Note: the PDK is modified. The flow below ran on IHP SG13G2 with a modified .lib file, in which the cells' delays, pin capacitances and power were randomly rescaled. The results are therefore not those of the original IHP SG13G2. The other PDK files (.lef, .gds, wire RC) are unchanged.

$ cat config.mk
export PLATFORM = ihp-sg13g2
export DESIGN_NAME = muldiv_stall_sequencer
export DESIGN_NICKNAME = d
export VERILOG_FILES = /design/src/rtl/muldiv_stall_sequencer.sv
export SDC_FILE = /design/constraint.sdc
export NUM_CORES = 1
export LEC_CHECK = 0
export BUFFER_PORTS_ARGS = -buffer_cell sg13g2_buf_2
export CAP_MARGIN = 30
export CORE_AREA = 20 20 84 87
export DETAILED_ROUTE_END_ITERATION = 16
export DIE_AREA = 0 0 104 107
export GPL_ROUTABILITY_DRIVEN = 0
export GPL_TIMING_DRIVEN = 0
export LIB_FILES = /design/modified/sg13g2_stdcell_typ_1p20V_25C.lib
export PLACE_DENSITY = 0.47
export SLEW_MARGIN = 30
export SYNTH_ARGS = -nofsm -noshare
export SYNTH_HDL_FRONTEND = slang
export SYNTH_SLANG_ARGS = --single-unit
$ cat constraint.sdc
create_clock -name clk -period 1.9 [get_ports clk]
set_clock_uncertainty 0.15 [all_clocks]
set_input_delay 0.38 -clock clk [delete_from_list [all_inputs] [get_ports clk]]
set_output_delay 0.38 -clock clk [all_outputs]
set_load 0.005 [all_outputs]
$ cat src/rtl/muldiv_stall_sequencer.sv
// Sequencer for the shared iterative HI/LO multiply/divide unit and the ID-stage stalls around it.
// Build option: define DIV0_FAST_EN to let a divide by zero skip the iteration and finish in one cycle.
module muldiv_stall_sequencer #(
    parameter int MUL_CYCLES = 4,
    parameter int DIV_CYCLES = 32,
    parameter int CNT_W      = 6
) (
    input  logic       clk,
    input  logic       rst_n,
    input  logic       ex_md_start,
    input  logic [1:0] ex_md_op,
    input  logic       ex_divisor_zero,
    input  logic       id_reads_hilo,
    input  logic       id_md_op,
    output logic       md_start,
    output logic       md_busy,
    output logic       hilo_we,
    output logic       PC_WriteEn,
    output logic       IFID_WriteEn,
    output logic       Stall_flush,
    output logic       div0_flag,
    output logic       md_overlap_err
);

    // state  | meaning
    // IDLE   | unit free, waiting for a mult/div in EX
    // RUN    | unit iterating, cnt counts down to terminal count 0
    // DONE   | result ready, hilo_we high; may accept a back-to-back issue

    typedef enum logic [1:0] {
        S_IDLE = 2'd0,
        S_RUN  = 2'd1,
        S_DONE = 2'd2
    } state_t;

    localparam logic [CNT_W-1:0] MUL_LOAD = CNT_W'(MUL_CYCLES - 1);
    localparam logic [CNT_W-1:0] DIV_LOAD = CNT_W'(DIV_CYCLES - 1);

    state_t           state;
    state_t           state_nxt;
    logic [CNT_W-1:0] cnt;
    logic [CNT_W-1:0] cnt_nxt;
    logic             accept;
    logic             fast_div0;
    logic             stall;
    logic             hilo_we_r;
    logic             overlap_err_r;

    assign accept = ex_md_start && (state == S_IDLE || state == S_DONE);

`ifdef DIV0_FAST_EN
    logic div0_r;

    assign fast_div0 = accept && ex_md_op[1] && ex_divisor_zero;
    assign div0_flag = div0_r;

    always_ff @(posedge clk) begin
        if (!rst_n) begin
            div0_r <= 1'b0;
        end else begin
            div0_r <= fast_div0;
        end
    end
`else
    logic div0_unused;

    assign div0_unused = ex_divisor_zero;
    assign fast_div0   = 1'b0;
    assign div0_flag   = 1'b0;
`endif

    // hilo_we is registered from the next state so it tracks state==DONE exactly.
    always_ff @(posedge clk) begin
        if (!rst_n) begin
            state         <= S_IDLE;
            cnt           <= '0;
            hilo_we_r     <= 1'b0;
            overlap_err_r <= 1'b0;
        end else begin
            state         <= state_nxt;
            cnt           <= cnt_nxt;
            hilo_we_r     <= (state_nxt == S_DONE);
            overlap_err_r <= overlap_err_r | (state == S_RUN && ex_md_start);
        end
    end

    always_comb begin
        state_nxt = state;
        cnt_nxt   = cnt;
        case (state)
            S_IDLE, S_DONE: begin
                if (accept) begin
                    if (fast_div0) begin
                        state_nxt = S_DONE;
                        cnt_nxt   = '0;
                    end else begin
                        state_nxt = S_RUN;
                        cnt_nxt   = ex_md_op[1] ? DIV_LOAD : MUL_LOAD;
                    end
                end else begin
                    state_nxt = S_IDLE;
                end
            end
            S_RUN: begin
                if (cnt == '0) begin
                    state_nxt = S_DONE;
                end else begin
                    cnt_nxt = cnt - CNT_W'(1);
                end
            end
            default: begin
                state_nxt = S_IDLE;
                cnt_nxt   = '0;
            end
        endcase
    end

    // DONE alone does not stall: the dependent instruction reaches EX after HI/LO is written.
    always_comb begin
        md_start       = accept;
        md_busy        = (state == S_RUN) || (state == S_DONE);
        stall          = ((state == S_RUN) || accept) && (id_reads_hilo || id_md_op);
        PC_WriteEn     = ~stall;
        IFID_WriteEn   = ~stall;
        Stall_flush    = stall;
        hilo_we        = hilo_we_r;
        md_overlap_err = overlap_err_r;
    end

endmodule

$ cat ihp-sg13g2_excerpts/config.mk
# Excerpt of ihp-sg13g2/config.mk
# The design's config.mk overrides what is set with ?=.
export DONT_USE_CELLS += \
sg13g2_lgcp_1 \
sg13g2_sighold \
sg13g2_slgcp_1 \
sg13g2_dfrbp_2
export IO_PLACER_V ?= Metal2
export IO_PLACER_H ?= Metal3
export CORE_MARGIN ?= 17.5
export PLACE_DENSITY ?= 0.65
export MIN_ROUTING_LAYER    ?= Metal2
export MAX_ROUTING_LAYER    ?= Metal5
$ cat ihp-sg13g2_excerpts/tech.lef
# Excerpt of ihp-sg13g2/lef/sg13g2_tech.lef
LAYER Metal2
  TYPE ROUTING ;
  DIRECTION VERTICAL ;
  PITCH 0.48 ;
  WIDTH 0.20 ;
END Metal2
LAYER Metal3
  TYPE ROUTING ;
  DIRECTION HORIZONTAL ;
  PITCH 0.42 ;
  WIDTH 0.20 ;
END Metal3
LAYER Metal4
  TYPE ROUTING ;
  DIRECTION VERTICAL ;
  PITCH 0.48 ;
  WIDTH 0.20 ;
END Metal4
LAYER Metal5
  TYPE ROUTING ;
  DIRECTION HORIZONTAL ;
  PITCH 0.42 ;
  WIDTH 0.20 ;
END Metal5
# Excerpt of ihp-sg13g2/lef/sg13g2_stdcell.lef
SITE CoreSite
  CLASS CORE ;
  SIZE 0.48 BY 3.78 ;
END CoreSite
$ cat ihp-sg13g2_excerpts/setRC.tcl
# Excerpt of ihp-sg13g2/setRC.tcl
# Resistance in kohm and capacitance in pF, per um of wire. Final timing uses extracted values instead.
set_layer_rc -layer Metal2 -resistance 2.53519E-03 -capacitance 1.69121E-04
set_layer_rc -layer Metal3 -resistance 1.54329E-03 -capacitance 1.82832E-04
set_layer_rc -layer Metal4 -resistance 6.31424E-04 -capacitance 1.66454E-04
set_layer_rc -layer Metal5 -resistance 6.84051E-04 -capacitance 8.57431E-05
set_wire_rc -signal -resistance 2.07259E-03 -capacitance 1.73072E-04
set_wire_rc -clock -resistance 2.48603E-03 -capacitance 1.44812E-04
$ cat ihp-sg13g2_excerpts/modified/cells.lib
/* modified .lib (not the original values) */
/* Excerpt of the modified library that the flow read. It holds, for a selection of cell families,
   the type with the most total area after synthesis (run 1). Some cells of the worst setup path
   after synthesis (run 1) are included. Some of that path's arcs have their delay table, with only
   the index points near the path's slews and loads. The other tables are samples, cut to their
   first index points. Everything else is left out. */
/* /design/modified/sg13g2_stdcell_typ_1p20V_25C.lib (modified) */
library (sg13g2_stdcell_typ_1p20V_25C) {
  delay_model : table_lookup;
  capacitive_load_unit (1,pf);
  leakage_power_unit : "1pW";
  time_unit : "1ns";
  voltage_unit : "1V";
  input_threshold_pct_fall : 50;
  input_threshold_pct_rise : 50;
  nom_voltage : 1.2;
  output_threshold_pct_fall : 50;
  output_threshold_pct_rise : 50;
  slew_lower_threshold_pct_fall : 20;
  slew_lower_threshold_pct_rise : 20;
  slew_upper_threshold_pct_fall : 80;
  slew_upper_threshold_pct_rise : 80;
  power_lut_template (POWER_7x7ds1) {
    variable_1 : input_transition_time;
    variable_2 : total_output_net_capacitance;
  }
  lu_table_template (TIMING_DELAY_7x7ds1) {
    variable_1 : input_net_transition;
    variable_2 : total_output_net_capacitance;
  }
  power_lut_template (passive_POWER_7x1ds1) {
    variable_1 : input_transition_time;
  }
  cell (sg13g2_a21oi_1) {
    area : 9.072;
    cell_leakage_power : 149.965;
    pin (Y) {
      direction : "output";
      function : "!((A1*A2)+B1)";
      timing () {
        related_pin : "A1";
        timing_sense : negative_unate;
        timing_type : combinational;
        cell_rise (TIMING_DELAY_7x7ds1) {
          index_1 ("0.0186, 0.0966");
          index_2 ("0.001, 0.0234, 0.039");
          values ( \
            "0.0652052, 0.248397, 0.373543", \
            "0.10098, 0.293515, 0.41925" \
          );
        }
      }
      internal_power () {
        related_pin : "B1";
        rise_power (POWER_7x7ds1) {
          index_1 ("0.0186, 0.0966");
          index_2 ("0.001, 0.0234, 0.039");
          values ( \
            "0.00108034, 0.00129589, 0.00127601", \
            "0.00105171, 0.001176, 0.00119914" \
          );
        }
      }
    }
    pin (A1) {
      direction : "input";
      capacitance : 0.0020796;
    }
    pin (A2) {
      direction : "input";
      capacitance : 0.00210415;
    }
    pin (B1) {
      direction : "input";
      capacitance : 0.00198602;
    }
  }
  cell (sg13g2_and2_1) {
    area : 9.072;
    cell_leakage_power : 121.097;
    pin (X) {
      direction : "output";
      function : "(A*B)";
      timing () {
        related_pin : "A";
        timing_sense : positive_unate;
        timing_type : combinational;
        cell_rise (TIMING_DELAY_7x7ds1) {
          index_1 ("0.0186, 0.0966");
          index_2 ("0.001, 0.0234, 0.039");
          values ( \
            "0.0543639, 0.110767, 0.146604", \
            "0.0807595, 0.137961, 0.173735" \
          );
        }
      }
    }
    pin (A) {
      direction : "input";
      capacitance : 0.00193235;
    }
    pin (B) {
      direction : "input";
      capacitance : 0.00192745;
    }
  }
  cell (sg13g2_buf_1) {
    area : 7.2576;
    cell_leakage_power : 92.6663;
    pin (X) {
      direction : "output";
      function : "A";
      timing () {
        related_pin : "A";
        timing_sense : positive_unate;
        timing_type : combinational;
        cell_fall (TIMING_DELAY_7x7ds1) {
          index_1 ("0.0186, 0.0966, 0.174");
          index_2 ("0.001, 0.0234");
          values ( \
            "0.0421586, 0.0863128", \
            "0.068385, 0.113709", \
            "0.0843368, 0.130771" \
          );
        }
      }
    }
    pin (A) {
      direction : "input";
      capacitance : 0.00176544;
    }
  }
  cell (sg13g2_dfrbpq_1) {
    area : 48.9888;
    cell_leakage_power : 413.518;
    pin (Q) {
      direction : "output";
      function : "IQ";
      timing () {
        related_pin : "CLK";
        timing_sense : non_unate;
        timing_type : rising_edge;
        cell_rise (TIMING_DELAY_7x7ds1) {
          index_1 ("0.0186, 0.0966, 0.174");
          index_2 ("0.001, 0.0234");
          values ( \
            "0.131302, 0.186107", \
            "0.162862, 0.21815", \
            "0.184424, 0.23961" \
          );
        }
      }
    }
    pin (CLK) {
      direction : "input";
      capacitance : 0.00285277;
      internal_power () {
        rise_power (passive_POWER_7x1ds1) {
          index_1 ("0.0186, 0.0966, 0.174");
          values ( \
            "0.00916884, 0.00884821, 0.00887013" \
          );
        }
      }
    }
    pin (D) {
      direction : "input";
      capacitance : 0.00146221;
    }
    pin (RESET_B) {
      direction : "input";
      capacitance : 0.00523926;
    }
    ff (IQ,IQN) {
      clear : "RESET_B'";
      clocked_on : "CLK";
      next_state : "D";
    }
  }
  cell (sg13g2_inv_1) {
    area : 5.4432;
    cell_leakage_power : 70.5636;
    pin (Y) {
      direction : "output";
      function : "!(A)";
      timing () {
        related_pin : "A";
        timing_sense : negative_unate;
        timing_type : combinational;
        cell_fall (TIMING_DELAY_7x7ds1) {
          index_1 ("0.0186, 0.0966");
          index_2 ("0.001, 0.0234");
          values ( \
            "0.0246559, 0.0894638", \
            "0.0492084, 0.146134" \
          );
        }
      }
    }
    pin (A) {
      direction : "input";
      capacitance : 0.00226529;
    }
  }
  cell (sg13g2_nand2_1) {
    area : 7.2576;
    cell_leakage_power : 50.3723;
    pin (Y) {
      direction : "output";
      function : "!(A*B)";
    }
    pin (A) {
      direction : "input";
      capacitance : 0.00271277;
    }
    pin (B) {
      direction : "input";
      capacitance : 0.00279943;
    }
  }
  cell (sg13g2_nand2b_1) {
    area : 9.072;
    pin (Y) {
      direction : "output";
      function : "!(!A_N*B)";
      timing () {
        related_pin : "A_N";
        timing_sense : positive_unate;
        timing_type : combinational;
        cell_rise (TIMING_DELAY_7x7ds1) {
          index_1 ("0.174, 0.3294, 0.6408");
          index_2 ("0.001, 0.0234");
          values ( \
            "0.10754, 0.174854", \
            "0.137474, 0.207051", \
            "0.177921, 0.253758" \
          );
        }
      }
    }
    pin (A_N) {
      direction : "input";
      capacitance : 0.00210765;
    }
    pin (B) {
      direction : "input";
      capacitance : 0.00284385;
    }
  }
  cell (sg13g2_nor2_1) {
    area : 7.2576;
    cell_leakage_power : 97.0205;
    pin (Y) {
      direction : "output";
      function : "!(A+B)";
    }
    pin (A) {
      direction : "input";
      capacitance : 0.00255417;
    }
    pin (B) {
      direction : "input";
      capacitance : 0.00245201;
    }
  }
  cell (sg13g2_nor2b_1) {
    area : 9.072;
    pin (Y) {
      direction : "output";
      function : "!(A+!B_N)";
      timing () {
        related_pin : "B_N";
        timing_sense : positive_unate;
        timing_type : combinational;
        cell_rise (TIMING_DELAY_7x7ds1) {
          index_1 ("0.0186, 0.0966");
          index_2 ("0.001, 0.0234");
          values ( \
            "0.103522, 0.292607", \
            "0.151818, 0.341258" \
          );
        }
      }
    }
    pin (A) {
      direction : "input";
      capacitance : 0.00245572;
    }
    pin (B_N) {
      direction : "input";
      capacitance : 0.00190338;
    }
  }
  cell (sg13g2_o21ai_1) {
    area : 9.072;
    cell_leakage_power : 100.046;
    pin (Y) {
      direction : "output";
      function : "!((A1+A2)*B1)";
      timing () {
        related_pin : "A1";
        timing_sense : negative_unate;
        timing_type : combinational;
        cell_rise (TIMING_DELAY_7x7ds1) {
          index_1 ("0.0186, 0.0966");
          index_2 ("0.001, 0.0234");
          values ( \
            "0.0688467, 0.230336", \
            "0.0982087, 0.263713" \
          );
        }
      }
      internal_power () {
        related_pin : "B1";
        rise_power (POWER_7x7ds1) {
          index_1 ("0.0186, 0.0966, 0.174");
          index_2 ("0.001, 0.0234");
          values ( \
            "0.000897593, 0.00116979", \
            "0.000816306, 0.00104469", \
            "0.000894894, 0.000968022" \
          );
        }
      }
    }
    pin (A1) {
      direction : "input";
      capacitance : 0.00229265;
    }
    pin (A2) {
      direction : "input";
      capacitance : 0.00227161;
    }
    pin (B1) {
      direction : "input";
      capacitance : 0.00218255;
    }
  }
  cell (sg13g2_or2_1) {
    area : 9.072;
    cell_leakage_power : 142.47;
    pin (X) {
      direction : "output";
      function : "(A+B)";
      timing () {
        related_pin : "A";
        timing_sense : positive_unate;
        timing_type : combinational;
        cell_rise (TIMING_DELAY_7x7ds1) {
          index_1 ("0.0186, 0.0966");
          index_2 ("0.001, 0.0234, 0.039");
          values ( \
            "0.045657, 0.0990962, 0.134277", \
            "0.0757596, 0.129623, 0.164846" \
          );
        }
      }
    }
    pin (A) {
      direction : "input";
      capacitance : 0.00170344;
    }
    pin (B) {
      direction : "input";
      capacitance : 0.00158501;
    }
  }
  cell (sg13g2_tiehi) {
    area : 7.2576;
    cell_leakage_power : 36.5816;
    pin (L_HI) {
      direction : "output";
      function : "1";
    }
  }
  cell (sg13g2_xor2_1) {
    area : 14.5152;
    cell_leakage_power : 199.602;
    pin (X) {
      direction : "output";
      function : "(A^B)";
      timing () {
        related_pin : "A";
        timing_sense : non_unate;
        timing_type : combinational;
        cell_rise (TIMING_DELAY_7x7ds1) {
          index_1 ("0.0186, 0.0966, 0.174");
          index_2 ("0.001, 0.0234");
          values ( \
            "0.0458064, 0.14872", \
            "0.0681249, 0.174538", \
            "0.081783, 0.196271" \
          );
        }
      }
    }
    pin (A) {
      direction : "input";
      capacitance : 0.00591763;
    }
    pin (B) {
      direction : "input";
      capacitance : 0.00528968;
    }
  }
}
(results with the modified .lib)
; Cells and area after synthesis (run 1), for the excerpt's cell types
[synth_cell_usage]
columns = cell_type, count, total_area_um2
row1 = dfrbpq_1, 9, 440.9
row2 = a21oi_1, 9, 81.6
row3 = o21ai_1, 8, 72.6
row4 = nor2_1, 5, 36.3
row5 = nor2b_1, 4, 36.3
row6 = inv_1, 6, 32.7
row7 = or2_1, 3, 27.2
row8 = buf_1, 3, 21.8
row9 = nand2_1, 3, 21.8
row10 = and2_1, 2, 18.1
row11 = nand2b_1, 2, 18.1
row12 = xor2_1, 1, 14.5
row13 = tiehi, 1, 7.3
row14 = types not in the excerpt (8), 12, 143.3
row15 = total, 68, 972.5

; Cell delays on the worst setup path before layout (run 1)
; OpenSTA, ideal clock, no wires.
[synth_launch]
path_kind = input -> output
port_arrival_ns = 0.3800
[synth_arcs]
columns = cell_type, pins, edges, in_slew_ns, output_load_pF, cell_delay_ns, out_arrival_ns
row1 = nor2b_1, B_N -> Y, rise -> rise, 0.0000, 0.0137, 0.1988, 0.5788
row2 = nand2b_1, A_N -> Y, rise -> rise, 0.1942, 0.0019, 0.1142, 0.6930
row3 = and2_1, A -> X, rise -> rise, 0.0361, 0.0073, 0.0762, 0.7693
row4 = inv_1, A -> Y, rise -> fall, 0.0357, 0.0067, 0.0485, 0.8177
row5 = buf_1, A -> X, fall -> fall, 0.0374, 0.0050, 0.0564, 0.8741
[synth_path_end]
t_arrival_ns = 0.8741
required_ns = 1.3700
setup_slack_ns = 0.4959

(results with the modified .lib)
==> results.cfg, run 1 <==
[final_layout]
post-route-util_pct = 29.0
layout.nets = 102
multi_input_area_sq_um = 463
area_growth_pct = 22.2
drive_gt1_share_pct = 19.4
diodes = 0
ff_latch_area_sq_um = 441
nFillCells = 302

[critical_path]
rrSetupSlack_ns = 0.62
timing.rr.end = cnt[3]
crit_type = in2out
path_max_fanout = 5
r2r_cells = 4
cp-start-kind = primary input
required_ns = 1.37
timing.rr.start = cnt[2]
arrival_ns = 1.03
endpoint_kind = output port

[sta]
slew_violations = 0
fin_hold_ws_ns = 0.0882
fin_setup_tns_ns = 0
rsz0062_at_grt = no
layout_setup_ws_ns = 0.338
fanout_violations = 0
slew_headroom_pct = 85.1
max_freq_mhz = 640
hold_viol_final = 0
period_minus_slack_ns = 1.56
setup_viol = 0
worst_slew_pin_slew_ns = 0.373
fin_crit_sh_pct = 82.2

[cts]
clk_pin_slew_ns = 0.05
cts_sinks = 9
post_cts.repair.setup_buffers = 0
cts_tree = built
ctsHoldBuffers = 0
clock-root-buffer = buf_2
cts_resized = 0
htreeDepth = 1
numCtsBuffers = 3
clock_latency_ns = 0.13
ctsLongestPathBuffers = 2

[global_routing]
grt_util_metal3_pct = 2.97
grt_util_metal4_pct = 0
grt_max_degree = 9
track_usage_pct = 2.55
busiest_layer = Metal2
antenna_found_initial = 0
grt_pass1_vias = 463
grt_pass1_wl_um = 2940
grt_overflow = 0
metal2_usage_pct = 8.06

[logic_synthesis]
ys_ff_latch = 9
synth.cell_area_sq_um = 973
yosys.area.top_type_share_pct = 45.3
synth_top_area_cell = dfrbpq_1
ys_warn_count = 1
synthFlopType = dfrbpq_1
avgSynthCellArea_sq_um = 14.3
syn_inst = 68
synth_seq_area_share_pct = 45.3
synth_cell_types = 21
ys_top_cells_by_area = dfrbpq_1, a21oi_1, o21ai_1

[place]
io_buffers = 12
dp_slack_ns = 0.327
dp_hpwl_um = 1500

[power]
powerDensity_mw_per_mm2 = 323
leakagePower_nw = 119
ir_worst_vdd_v = 0.000909
total_power_mw = 0.384

[drt]
drt_iter0_drc = 31
vias = 507
post_drt_wl_per_cell_um = 20.4
ant_nets = 0
dr.pass1.iters = 4
drc = 0
wl_um = 1900
viasPerCell = 5.45

[worst_hold_path]
hp-class = reg2reg
whs_endpoint = cnt[5]
hp-start = cnt[5]
whs_path_depth = 1

[floorplanning]
die_h_um = 107
tap_cells = 0
core-area_sq_mm = 0.00410
start_util_pct = 23.7
io_pins = 16
dieArea_sq_mm = 0.0111
rows = 17
die_w_um = 104

[job]
cap_violations = 0

[status]
status = finished, final reports clean
-- flip-flops by register name (all words and copies together), names as in the netlist --
signal,cells
state,2
md_overlap_err,1
cnt,6
-- worst max-delay path, cell delays in order --
cell and delay [ns]:
buf_2 0.05, nor2b_1 0.26, nand2b_1 0.13, and2_1 0.07
inv_1 0.04, buf_1 0.05, buf_2 0.05
-- cells in the mapped netlist, types with 2 or more instances --
| cell type | n |
|---|---|
| inv_1 | 6 |
| nand3_1 | 2 |
| o21ai_1 | 8 |
| nor3_1 | 3 |
| or2_1 | 3 |
| and2_1 | 2 |
| a221oi_1 | 2 |
| nor2_1 | 5 |
| dfrbpq_1 | 9 |
| nor2b_1 | 4 |
| nand2b_1 | 2 |
| nand2_1 | 3 |
| a21oi_1 | 9 |
| buf_1 | 3 |
-- per-stage QoR --
step | instances | instance area [sq um]
3_5_place_dp | 89 | 1150
3_3_place_gp | 88 | 1140
2_1_floorplan | 76 | 1030
5_1_grt | 93 | 1190
6_report | 93 | 1190
4_1_cts | 93 | 1190
-- worst max path at each step --
stage,from,to,slack (ns),cells after the start
finish,ex_md_start,PC_WriteEn,0.34,7
detailed placement,ex_md_start,PC_WriteEn,0.33,7
CTS,state[0],PC_WriteEn,0.32,8
global route,state[0],PC_WriteEn,0.21,8
global placement,ex_md_start,PC_WriteEn,0.32,7
floorplan,ex_md_start,PC_WriteEn,0.50,5
-- cells by family after synthesis --
group	Yosys count	synth area share, %
compound gates	21	21.6
other cells	2	1.49
flops	9	45.3
buf+inv	9	5.60
xor+xnor	1	1.49
simple gates	26	24.4
-- where the power goes --
group          internal (mW)  switching (mW)
registers              0.229          0.0109
clock network         0.0332          0.0459
logic                 0.0248          0.0396
-- layer usage --
metal / vias up / routed length [um]
Metal4: 2 / 69
Metal3: 18 / 645
Metal1: 274 / -
Metal5: - / 10
Metal2: 213 / 1170
-- layout by cell type (no fill, tap or decap), drive strengths merged --
master / count
inv: 6
a21oi: 10
o21ai: 8
nand3: 2
dfrbpq: 9
nand2: 3
and3: 1
tielo: 1
buf: 20
or2: 3
and2: 2
nand2b: 2
a21o: 1
nor3: 3
a221oi: 2
tiehi: 9
nor2b: 4
nor4: 1
nor2: 5
xor2: 1
-- layout make-up --
type / count / area share, %
clock buffers: 4 / 3.51
multi-input cells: 48 / 38.9
repair buffers: 13 / 9.77
inverters: 6 / 2.75
flip-flops and latches: 9 / 37.1
plain buffers: 3 / 1.83
tie cells: 10 / 6.11
Power figures use the tool's default switching activity.
==> run 2: changes to the inputs <==
- ABC_AREA: not set -> 1
- CORE_AREA: 20 20 84 87 -> 20 20 85 88
- DIE_AREA: 0 0 104 107 -> 0 0 105 108
- clock period: 1.9 -> 1.6 ns (I/O delays scaled with it)
(results with the modified .lib)
==> run 2 against run 1 <==
Net effect: area after synthesis grew 2.6%; synthesized cell count grew 7.4%; global-route usage shrank 0.16 points; power grew 20%; critical endpoint unchanged; largest power group unchanged.
==> results.cfg, run 2 <==
[status]
status = finished, final reports clean

[critical_path]
arrival_ns = 0.94
slowest_delay_ns = 0.24
r2r_cells = 7
crit_type = reg2out
required_ns = 1.13
rrSetupSlack_ns = 0.34
timing.rr.start = state[0]
path_max_fanout = 5
timing.rr.end = cnt[4]
slowest_stage = dfrbpq_1
crit_top_cell = inv_1
path_cells = inv_8 -> nor2_2 -> inv_1 -> a22oi_1 -> inv_1 -> buf_1 -> buf_2
endpoint_kind = output port
cp-start-kind = register

[cts]
numCtsBuffers = 3
clock_latency_ns = 0.12
cts_resized = 0
cts_tree = built
clk_pin_slew_ns = 0.05
ctsLongestPathBuffers = 2
cts_sinks = 9
clock-root-buffer = buf_2
htreeDepth = 1

[power]
powerDensity_mw_per_mm2 = 374
p_comb_share_pct = 18.9
clkPwrFrac_pct = 19.4
p_sw_mw = 0.113
leakagePower_nw = 120
internal-power_mw = 0.346
switching_share_pct = 24.6
ir_worst_vdd_v = 0.00225
seq_power_share_pct = 61.7

[logic_synthesis]
yosys.area.top_type_share_pct = 44.2
ys_ff_latch = 9
synth_cell_types = 20
avgSynthCellArea_sq_um = 13.7
synth_seq_area_share_pct = 44.2
synth.cell_area_sq_um = 998
ys_top_cells_by_area = dfrbpq_1, inv_1, nand2_1
synth_top_area_cell = dfrbpq_1
synthFlopType = dfrbpq_1
yosys-top-cells-count = inv_1, nand2_1, dfrbpq_1
yosysMostFrequentCell = inv_1
ys_warn_count = 1
syn_inst = 73

[final_layout]
layout_commonest_cell = inv_1
nFillCells = 300
final_cell_mix = inv_1, buf_2, nand2_1, dfrbpq_1, tiehi
drive_gt1_share_pct = 22.0
area_growth_pct = 23.1
diodes = 0
multi_input_area_sq_um = 423
ff_latch_area_sq_um = 441
layout.nets = 109
largest_reg_flops = 6
final_cells = 100
largest-register = cnt

[drt]
vias = 474
post_drt_wl_per_cell_um = 17.0
viasPerCell = 4.74
drt_iter0_drc = 15
dr.pass1.iters = 2
drc = 0
ant_nets = 0
wl_um = 1700

[floorplanning]
die_w_um = 105
die_h_um = 108
core-area_sq_mm = 0.00416
start_util_pct = 24.0
rows = 17
io_pins = 16
dieArea_sq_mm = 0.0113
tap_cells = 0

[worst_hold_path]
whs_endpoint = md_overlap_err
hp-class = reg2reg
hp-start = md_overlap_err
whs_path_depth = 2

[sta]
fin_crit_sh_pct = 88.2
slew_violations = 0
fanout_violations = 0
hold_viol_final = 0
period_minus_slack_ns = 1.41
slew_headroom_pct = 91.4
max_freq_mhz = 708
fin_setup_tns_ns = 0
rsz0062_at_grt = no
worst_slew_pin_slew_ns = 0.216
setup_viol = 0

[global_routing]
track_usage_pct = 2.39
grt_overflow = 0
grt_max_degree = 8
antenna_found_initial = 0
grt_pass1_wl_um = 2870
grt_pass1_vias = 506

[job]
cap_violations = 0

[place]
dp_hpwl_um = 1390
placed_cells = 93
io_buffers = 12
run 2: cell types whose count changed after synthesis, moves of 3 or more:
cell     before  now
inv_1         6   16
nand2_1       3   10
nor2_1        5    1
nor2_2        0    4
nor2b_1       4    0
o21ai_1       8    4
a21oi_1       9    6
or2_1         3    0
xnor2_1       0    3
run 2: power by group through the flow:
stage / Combinational, mW / Sequential, mW / Clock [mW]
3_3_place_gp: 0.0844 / 0.287 / 0
5_1_grt: 0.102 / 0.285 / 0.102
2_1_floorplan: 0.0582 / 0.285 / 0
6_report: 0.0867 / 0.283 / 0.0893
3_5_place_dp: 0.0847 / 0.287 / 0
4_1_cts: 0.0854 / 0.283 / 0.0933
run 2: repair_timing:
action                                  in CTS  in global routing
setup buffers                                0                  3
hold buffers                                 0                  0
endpoints found under the setup margin       0                  1
run 2: final cells by class:
cell class                      count  area share (%)
Buffer                              2            1.18
Clock buffer                        4            3.40
Inverter                           17            8.57
Multi-Input combinational cell     43            34.4
Sequential cell                     9            35.9
Tie cell                           10            5.91
Timing Repair Buffer               15            10.6
run 2: worst max path at each step:
| stage | startpoint | endpoint | slack [ns] | cells past startpoint |
|---|---|---|---|---|
| floorplan | ex_md_start | PC_WriteEn | 0.30 | 6 |
| global placement | ex_md_start | PC_WriteEn | 0.22 | 8 |
| detailed placement | ex_md_start | PC_WriteEn | 0.21 | 8 |
| CTS | state[0] | PC_WriteEn | 0.12 | 7 |
| global route | state[0] | PC_WriteEn | 0.04 | 7 |
| finish | state[0] | PC_WriteEn | 0.19 | 7 |
run 2: through the flow:
| step | instance area, sq um | power, mW | hold WS (ns) | util, % | worst slack [ns] |
|---|---|---|---|---|---|
| after floorplan | 1060 | 0.343 | 0.109 | - | 0.299 |
| after global routing | 1230 | 0.489 | 0.151 | 29.5 | 0.0429 |
| after detailed placement | 1160 | 0.372 | 0.124 | 28.0 | 0.214 |
| after CTS | 1210 | 0.462 | 0.137 | 29.0 | 0.124 |
| after global placement | 1160 | 0.371 | 0.124 | 28.0 | 0.223 |
| final | 1230 | 0.459 | 0.132 | 29.5 | 0.188 |
run 2: logic make-up (layout without fill, tap and decap cells):
group / after synthesis / after routing / synth area share (%)
buffers and inverters: 19 / 38 / 12.0
flip-flops: 9 / 9 / 44.2
AND/OR/NAND/NOR: 26 / 26 / 23.8
other: 2 / 10 / 1.45
XOR/XNOR: 5 / 5 / 7.27
AO/OA/AOI/OAI: 12 / 12 / 11.3
run 2: critical path: cells and delay by family, from the launching register on:
kind                   cells  cell delay (ns)
buffers and inverters      5             0.34
DFF                        1             0.24
and+or+nand+nor            1             0.13
AOI/OAI and AO/OA          1             0.13
run 2: layer usage:
| layer | vias to the layer above | wire [um] | track usage [%] |
|---|---|---|---|
| Metal5 | - | 0 | 0 |
| Metal4 | 0 | 20 | 0 |
| Metal3 | 4 | 689 | 3.53 |
| Metal2 | 194 | 994 | 6.33 |
| Metal1 | 276 | - | - |
